File: src/rtl/trans_sched_pkg.sv
// Shared types and constants for the transmission8 round-robin scheduler.
// Holds the FSM state enum, channel/select widths and the one-hot helper.
package trans_sched_pkg;

    localparam int N_CH  = 8;
    localparam int SEL_W = 3;

    typedef enum logic [1:0] {
        IDLE    = 2'd0,
        GRANT   = 2'd1,
        RELEASE = 2'd2
    } state_t;

    function automatic logic [N_CH-1:0] onehot8(input logic [SEL_W-1:0] sel);
        logic [N_CH-1:0] v;
        v = '0;
        v[sel] = 1'b1;
        return v;
    endfunction

endpackage

File: src/rtl/transmission8_sched_if.sv
// Requester-side bundle of the transmission8 scheduler.
// Ports: iReq (requests in), oGnt (one-hot grant), A/B/C (select, A = MSB),
//        oBusy (path owned), oTimeout (forced-release pulse).
// master: requester side; slave: scheduler side.
interface transmission8_sched_if;
    import trans_sched_pkg::*;

    logic [N_CH-1:0] iReq;
    logic [N_CH-1:0] oGnt;
    logic            A;
    logic            B;
    logic            C;
    logic            oBusy;
    logic            oTimeout;

    modport master (
        output iReq,
        input  oGnt, A, B, C, oBusy, oTimeout
    );

    modport slave (
        input  iReq,
        output oGnt, A, B, C, oBusy, oTimeout
    );

endinterface

File: src/rtl/trans_rr_pick.sv
// Combinational round-robin priority encoder.
// Ports: req[7:0] requests, ptr[2:0] search start; win[2:0] first set bit
//        at or above ptr (wrapping 7->0), any = at least one request.
module trans_rr_pick
    import trans_sched_pkg::*;
(
    input  logic [N_CH-1:0]  req,
    input  logic [SEL_W-1:0] ptr,
    output logic [SEL_W-1:0] win,
    output logic             any
);

    logic [SEL_W-1:0] idx;

    // Scan from the farthest slot back to ptr so the closest hit wins.
    always_comb begin
        win = '0;
        any = 1'b0;
        idx = '0;
        for (int k = N_CH - 1; k >= 0; k--) begin
            idx = ptr + SEL_W'(k);
            if (req[idx]) begin
                win = idx;
                any = 1'b1;
            end
        end
    end

endmodule

File: src/rtl/transmission8_sched.sv
// Round-robin scheduler sharing the transmission8 datapath among 8 requesters.
// Ports: clk, rst (async, active high), bus (slave modport: iReq in; oGnt,
//        A/B/C, oBusy, oTimeout out). All outputs are registered.
// Optional macro TRANS_SCHED_TIMEOUT_EN adds a hold counter that forces a
// release after MAX_HOLD grant cycles and pulses oTimeout.
module transmission8_sched
    import trans_sched_pkg::*;
#(
    parameter int MAX_HOLD = 16
) (
    input  logic                  clk,
    input  logic                  rst,
    transmission8_sched_if.slave  bus
);

    state_t           state_q, state_d;
    logic [SEL_W-1:0] ptr_q, ptr_d;
    logic [SEL_W-1:0] sel_q, sel_d;
    logic [N_CH-1:0]  gnt_q, gnt_d;
    logic             busy_q, busy_d;
    logic             to_q, to_d;
    logic [SEL_W-1:0] win;
    logic             any;
    logic             hold_max;
    logic             cur_req;

    trans_rr_pick u_pick (
        .req (bus.iReq),
        .ptr (ptr_q),
        .win (win),
        .any (any)
    );

    assign cur_req = bus.iReq[sel_q];

`ifdef TRANS_SCHED_TIMEOUT_EN
    localparam logic [7:0] HOLD_LAST = 8'(MAX_HOLD - 1);

    logic [7:0] hold_q, hold_d;

    assign hold_max = (hold_q == HOLD_LAST);

    // Zero on GRANT entry, counts while the grant is kept.
    always_comb begin
        hold_d = '0;
        if (state_q == GRANT && state_d == GRANT) begin
            hold_d = hold_q + 8'd1;
        end
    end

    always_ff @(posedge clk or posedge rst) begin
        if (rst) begin
            hold_q <= '0;
        end else begin
            hold_q <= hold_d;
        end
    end
`else
    logic unused_max_hold;

    assign hold_max        = 1'b0;
    assign unused_max_hold = ^8'(MAX_HOLD);
`endif

    always_comb begin
        state_d = state_q;
        ptr_d   = ptr_q;
        sel_d   = sel_q;
        gnt_d   = gnt_q;
        busy_d  = busy_q;
        to_d    = 1'b0;
        unique case (state_q)
            IDLE, RELEASE: begin
                // sel is left alone here so the datapath never sees a toggle.
                if (any) begin
                    state_d = GRANT;
                    sel_d   = win;
                    gnt_d   = onehot8(win);
                    busy_d  = 1'b1;
                end else begin
                    state_d = IDLE;
                    gnt_d   = '0;
                    busy_d  = 1'b0;
                end
            end
            GRANT: begin
                if (!cur_req || hold_max) begin
                    state_d = RELEASE;
                    gnt_d   = '0;
                    busy_d  = 1'b0;
                    ptr_d   = sel_q + 1'b1;
                    // Only a release with the owner still asking is forced.
                    to_d    = cur_req & hold_max;
                end
            end
            default: begin
                state_d = IDLE;
                gnt_d   = '0;
                busy_d  = 1'b0;
            end
        endcase
    end

    always_ff @(posedge clk or posedge rst) begin
        if (rst) begin
            state_q <= IDLE;
            ptr_q   <= '0;
            sel_q   <= '0;
            gnt_q   <= '0;
            busy_q  <= 1'b0;
            to_q    <= 1'b0;
        end else begin
            state_q <= state_d;
            ptr_q   <= ptr_d;
            sel_q   <= sel_d;
            gnt_q   <= gnt_d;
            busy_q  <= busy_d;
            to_q    <= to_d;
        end
    end

    assign bus.oGnt             = gnt_q;
    assign {bus.A, bus.B, bus.C} = sel_q;
    assign bus.oBusy            = busy_q;
    assign bus.oTimeout         = to_q;

endmodule

File: src/flat_wrapper.sv
// flat-port wrapper written by rule: the top's interface ports become plain ports
module transmission8_sched_flat import trans_sched_pkg::*;
#(
    parameter int MAX_HOLD = 16
)
  (clk, rst, bus_iReq, bus_oGnt, bus_A, bus_B, bus_C, bus_oBusy, bus_oTimeout);
  transmission8_sched_if bus_i ();
  input  logic clk;
  input  logic rst;
  input wire logic [$bits(bus_i.iReq)-1:0] bus_iReq;
  output wire logic [$bits(bus_i.oGnt)-1:0] bus_oGnt;
  output wire logic [$bits(bus_i.A)-1:0] bus_A;
  output wire logic [$bits(bus_i.B)-1:0] bus_B;
  output wire logic [$bits(bus_i.C)-1:0] bus_C;
  output wire logic [$bits(bus_i.oBusy)-1:0] bus_oBusy;
  output wire logic [$bits(bus_i.oTimeout)-1:0] bus_oTimeout;
  assign bus_i.iReq = bus_iReq;
  assign bus_oGnt = bus_i.oGnt;
  assign bus_A = bus_i.A;
  assign bus_B = bus_i.B;
  assign bus_C = bus_i.C;
  assign bus_oBusy = bus_i.oBusy;
  assign bus_oTimeout = bus_i.oTimeout;
  transmission8_sched #(.MAX_HOLD(MAX_HOLD)) u_core (.clk(clk), .rst(rst), .bus(bus_i));
endmodule
File: config.mk
export PLATFORM = asap7
export DESIGN_NAME = transmission8_sched_flat
export DESIGN_NICKNAME = d
export VERILOG_FILES = /design/src/rtl/trans_sched_pkg.sv /design/src/rtl/transmission8_sched_if.sv /design/src/rtl/trans_rr_pick.sv /design/src/rtl/transmission8_sched.sv /design/src/flat_wrapper.sv
export SDC_FILE = /design/constraint.sdc
export NUM_CORES = 1
export LEC_CHECK = 0
export BUFFER_PORTS_ARGS = -buffer_cell BUFx4_ASAP7_75t_R
export CAP_MARGIN = 20
export CORE_AREA = 1 1 7.5 7.7
export CORNER = BC
export DETAILED_ROUTE_END_ITERATION = 12
export DIE_AREA = 0 0 8.5 8.7
export HOLD_SLACK_MARGIN = 6.0
export PLACE_DENSITY_LB_ADDON = 0.08
export SETUP_SLACK_MARGIN = 5.0
export SKIP_LAST_GASP = 1
export SLEW_MARGIN = 20
export SYNTH_ARGS = -nofsm -noshare
export SYNTH_HDL_FRONTEND = slang
export SYNTH_SLANG_ARGS = --single-unit
File: constraint.sdc
# times in ps, capacitances in fF
create_clock -name clk -period 360 [get_ports clk]
set_input_delay 0 -clock clk [delete_from_list [all_inputs] [get_ports clk]]
set_output_delay 0 -clock clk [all_outputs]
set_load 0.5 [all_outputs]
## Word level (Yosys, flattened, before mapping)

Index checks and enable logic that the tools add are counted.

| word-level totals | value |
|---|---|
| bits in registers | 17 |
| bits of input ports | 10 |
| output and inout bits | 13 |
| logic and storage cells | 78 |

| operators by class | value |
|---|---|
| add/sub/neg operators | 8 |
| magnitude comparators | 11 |
| equality and inequality tests | 3 |
| muxes and demuxes | 45 |
| bitwise gates (word level) | 1 |
| reduce and logical (&&, ||, !) cells | 5 |

Operators with widths:

| operator | count |
|---|---|
| 3-bit by 4-bit less-than comparator with 1-bit output, second input constant | 10 |
| 1-bit binary-select mux with 3-bit select | 9 |
| 3-bit 2-to-1 mux | 8 |
| 1-bit 2-to-1 mux | 21 |
| 8-bit 2-to-1 mux | 2 |
| 8-bit one-hot mux with 2 select lines | 1 |
| 3-bit adder, second input constant | 4 |
| 3-bit by 1-bit adder with 3-bit output, second input constant | 2 |
| 3-bit by 2-bit adder with 3-bit output, second input constant | 2 |
| 2-bit one-hot mux with 2 select lines | 1 |
| 2-bit AND reduction | 2 |
| 1-bit demux with 3-bit select | 1 |
| 3-bit by 1-bit greater-or-equal comparator with 1-bit output, second input constant | 1 |
| 2-bit by 1-bit equality test with 1-bit output, second input constant | 1 |
| 2-bit equality test, second input constant | 1 |
| 2-bit zero test | 1 |
| 2-bit 2-to-1 mux | 1 |
| 2-bit != test, second input constant | 1 |
| 1-bit one-hot mux with 2 select lines | 1 |
| 2-bit OR reduction | 1 |
| 1-bit logical AND | 1 |
| 1-bit NOT | 1 |

## Depth between registers and ports, before layout

| depth | value |
|---|---|
| depth after elaboration | 17 |
| depth in mapped cells | 10 |
| gate-level depth less buffers | 8 |

## Hierarchy

A second synthesis with hierarchy kept.

| unflattened totals | value |
|---|---|
| cells, all modules | 212 |
| area total of the unflattened synthesis | 25.792 µm² |

By module, submodules not included:

| module | instances | cells an instance | area each (µm²) | seq. area each (µm²) |
|---|---|---|---|---|
| trans_rr_pick | 1 | 128 | 13.370 | 0.000 |
| transmission8_sched | 1 | 84 | 12.422 | 6.065 |

## Least setup slack after synthesis

Ideal clock, no wire load.

| path | value |
|---|---|
| path type | register to register |
| from | register u_core.ptr_q[0] |
| to | register u_core.gnt_q[0] (netlist: u_core.bus.oGnt[0]) |
| library setup time | 15.0 ps |
| arrival time | 248.7 ps |
| required time | 345.0 ps |
| path slack | 96.3 ps |
| cell stages (with the launch flop) | 9 |
| path buffers | 0 |
| period minus slack after synthesis | 263.7 ps |
| cell sequence | DFFASRHQNx1 > INVx1 > OA211x2 > OR3x1 > AND2x2 > AO221x1 > NAND2x1 > AND4x2 > AO32x1 |

| on the way | value |
|---|---|
| cells in the longest elaborated chain, start to end | 17 |
| elaborated cells between the ends (all ways) | 46 |
| those cells by class | 7 x add/sub; 2 x order compare; 36 x mux; 1 x reduce/logical |

Ends and longest elaborated chain:

| what | RTL line | RTL |
|---|---|---|
| from (decl) | transmission8_sched.sv:17 | `logic [SEL_W-1:0] ptr_q, ptr_d;` |
| from (signal assigned) | transmission8_sched.sv:114 | `ptr_q <= ptr_d;` |
| 3-bit adder | trans_rr_pick.sv:21 | `idx = ptr + SEL_W'(k);` |
| 1-bit binary-select mux with 3-bit select | trans_rr_pick.sv:22 | `if (req[idx]) begin` |
| 1-bit 2-to-1 mux (implied by the code) | trans_rr_pick.sv:22 |  |
| 3-bit 2-to-1 mux (8 in a row) | trans_rr_pick.sv:22 |  |
| 3-bit by 4-bit less-than comparator with 1-bit output (implied by the code) or 3-bit by 1-bit greater-or-equal comparator with 1-bit output (tied branches) | trans_sched_pkg.sv:17 | `v[sel] = 1'b1;` |
| 1-bit logical AND (implied by the code) | trans_sched_pkg.sv:17 |  |
| 1-bit 2-to-1 mux (implied by the code) | trans_sched_pkg.sv:17 |  |
| 1-bit demux with 3-bit select | trans_sched_pkg.sv:17 |  |
| 8-bit 2-to-1 mux * | transmission8_sched.sv:75 | `if (any) begin` |
| 8-bit one-hot mux with 2 select lines * | transmission8_sched.sv:72 | `unique case (state_q)` |
| to (signal assigned) | transmission8_sched.sv:116 | `gnt_q <= gnt_d;` |
| to (decl) | transmission8_sched.sv:19 | `logic [N_CH-1:0] gnt_q, gnt_d;` |

Every way passes the cells marked *; elsewhere a longest branch is shown, timed or not. The select of a mux whose other input is x is not followed.
A chain may end at the register's enable or synchronous reset.

## Worst setup path in the final report

| path | value |
|---|---|
| from | register u_core.ptr_q[0] |
| to | register u_core.gnt_q[2] (netlist: u_core.bus.oGnt[2]) |

Same word-level chain as after synthesis.

==> reports/metrics.yaml <==
logic_synthesis:
  syn-cell-area_um2: 23.5
  yosysTopAreaCellShare: 0.258
  ys_seq_elements: 16
  synthSimpleGateAreaFrac: 0.256
  synth_xor_area_frac: 0.0545
  yosysSeqAreaShare: 0.258
  synth_common_cells: "27 x INVx1, 23 x NAND2x1, 23 x OA211x2"
  synth.largest_area_cell: "DFFASRHQNx1"
  syn_area_per_cell_um2: 0.120
  synth_warnings: 1
  synthTopCellsByArea: "DFFASRHQNx1 26%, OA211x2 11%, NAND2x1 8.6%, OR3x1 6.7%, INVx1 5.0%"
  synth_comb_area_leader: "compound AO/OA/AOI/OAI gates"
  synth-compound-area-share: 0.336
  yosysMostFrequentCell: "INVx1"
  yosysUniqueCellTypes: 33
  async_reset_ff_frac: 1.00
  synthCells: 196
  synthFlopType: "DFFASRHQNx1"
  synth-adder-area-share: 0
finish:
  final_net_count: 244
  area_growth_pct: 16.9
  num-fill-cells: 260
  drive_above_1_share: 0.366
  insertedDiodeCount: 0
floorplan:
  die_w_um: 8.50
  dieArea_um2: 74.0
  chipHeight_um: 8.70
  start_util: 0.565
  io_pins: 23
  rows: 24
  core_um2: 41.6
worst_setup_path:
  cp.arrival_ps: 318
  worstRegToRegCells: 8
  path_max_fanout: 12
  crit_slowest_cell: "DFFASRHQNx1"
  worst_path_largest_cell_delay_ps: 66
  cp.required_ps: 378
  crit_path_start_kind: "flip-flop"
  path_class: "reg -> reg"
  end_kind: "flip-flop"
  reg2reg_from: "u_core.ptr_q[0]$_DFFE_PP0P_"
  r2r_slack_ps: 60
  r2r-end: "u_core.bus.oGnt[2]$_DFFE_PP0P_"
  cp_cell_sequence: "INVx1 > OA211x2 > OR3x1 > NAND2x1 > AO221x1 > AO21x1 > AND4x2 > AO32x1"
clocking:
  cts_made_buffers: 3
  cts.clk_slew.worst_paths_ps: 20
  cts_tree: "built"
  htree_levels: 1
  cts_buffer_depth: 2
  cts_root_buf: "BUFx2"
  post-cts-setup-buffers: 0
  clock-sinks: 16
  clk_latency_ps: 32
timing:
  max_freq_mhz: 3330
  drv_slew: 0
  rsz0062_at_grt: "false"
  skew_ps: 2.71
  period_share: 0.833
  slew-limit-headroom: 0.703
  setup_viol: 0
  worst_pin_slew_ps: 95.2
  setup-tns-final_ps: 0
  min_period_ps: 300
  hold_viol_final: 0
hold_path:
  min_path_type: "in -> async"
route:
  vias_per_cell: 6.93
  dr_total_vias: 1941
  ant_nets: 0
  wl_per_cell_um: 1.73
  drtIter0Drc: 63
  dr.pass1.iters: 4
  routed_wl_um: 483
  drcViolationCount: 0
job:
  maxCapViolCount: 0
placement:
  portBuffers: 21
  gp_congestion: 0.492
  place_hpwl_um: 407
outcome:
  status: "complete, no violations"
global_routing:
  grt_overflow: 0
  track_usage: 0.0832
  grt_max_degree: 26
  grt_pass1_wl_um: 786
  grt_pass1_vias: 1742
-- cell type report --
cell class / instances / area (um2) / area share
well taps: 48 / 1.40 / 0.0509
flip-flops and latches: 16 / 6.07 / 0.220
repair buffers: 27 / 2.64 / 0.0959
tie cells: 17 / 0.744 / 0.0270
inverters: 28 / 1.24 / 0.0450
clock buffers: 3 / 0.219 / 0.00795
multi-input cells: 141 / 15.2 / 0.553
-- per-layer routing --
layer	up-vias	routed length, um	global-route usage
M7	-	0	0
M6	0	0	0
M5	0	13	0.0267
M4	14	39	0.0140
M3	130	268	0.191
M2	1037	161	0.166
M1	760	-	-
-- critical path: cells and delay by family (launching register included) --
| kind | cells | cell delay (ps) |
|---|---|---|
| flip-flops | 1 | 66 |
| AND/OR/NAND/NOR | 3 | 81 |
| AO/OA/AOI/OAI | 4 | 109 |
| buffers and inverters | 1 | 28 |
-- per-stage QoR --
stage / area [um2] / std cells / hold slack (ps) / worst slack (ps) / utilization
6_report: 27.5 / 280 / 15.4 / 60.0 / 0.661
5_1_grt: 27.5 / 280 / 19.0 / 53.7 / 0.661
4_1_cts: 27.5 / 280 / 17.0 / 62.8 / 0.661
3_5_place_dp: 27.1 / 275 / 29.3 / 66.7 / 0.652
3_3_place_gp: 27.1 / 275 / 28.8 / 71.7 / 0.652
2_1_floorplan: 24.2 / 211 / 7.01 / 96.3 / -
-- cells by family after synthesis --
family          count (synthesis)
compound gates                 67
xor+xnor                        8
buf+inv                        37
flops                          16
other cells                     2
simple gates                   66
-- state kept, by name (all words and copies together) (netlist names) --
signal,count
u_core.state_q,2
u_core.sel_q,3
u_core.bus.oGnt,8
u_core.ptr_q,3
-- cell usage in the layout (no fill, tap or decap), drive strengths merged --
master / n
TIELO: 1
OR3: 18
OAI21: 4
AO22: 1
OR4: 1
OA21: 7
AO32: 8
NOR2: 4
DFFASRHQN: 16
BUF: 30
OA211: 23
AOI221: 1
AO21: 12
NOR3: 2
AND3: 3
AND2: 6
XNOR2: 7
AO211: 2
AO221: 3
AOI21: 2
OA22: 3
TIEHI: 16
NAND2: 23
OR2: 4
AND4: 5
INV: 28
AOI22: 1
XOR2: 1
-- repair_timing --
| action | CTS | global route |
|---|---|---|
| hold buffers | 2 | 0 |
| resized for setup | 0 | 0 |
| endpoints found under the setup margin | 0 | 0 |
| endpoints found under the hold margin | 16 | 0 |
-- worst max-delay path by stage --
stage	endpoint	slack (ps)	start	depth (start not counted)
global placement	u_core.bus.oGnt[6]$_DFFE_PP0P_	72	u_core.ptr_q[0]$_DFFE_PP0P_	8
finish	u_core.bus.oGnt[2]$_DFFE_PP0P_	60	u_core.ptr_q[0]$_DFFE_PP0P_	8
detailed placement	u_core.bus.oGnt[6]$_DFFE_PP0P_	67	u_core.ptr_q[0]$_DFFE_PP0P_	8
global route	u_core.bus.oGnt[6]$_DFFE_PP0P_	54	u_core.ptr_q[0]$_DFFE_PP0P_	8
floorplan	u_core.bus.oGnt[0]$_DFFE_PP0P_	96	u_core.ptr_q[0]$_DFFE_PP0P_	8
CTS	u_core.bus.oGnt[6]$_DFFE_PP0P_	63	u_core.ptr_q[0]$_DFFE_PP0P_	8
Power is not shown: default switching activity piles up to over one toggle a cycle in this logic, so the estimate is an artifact.
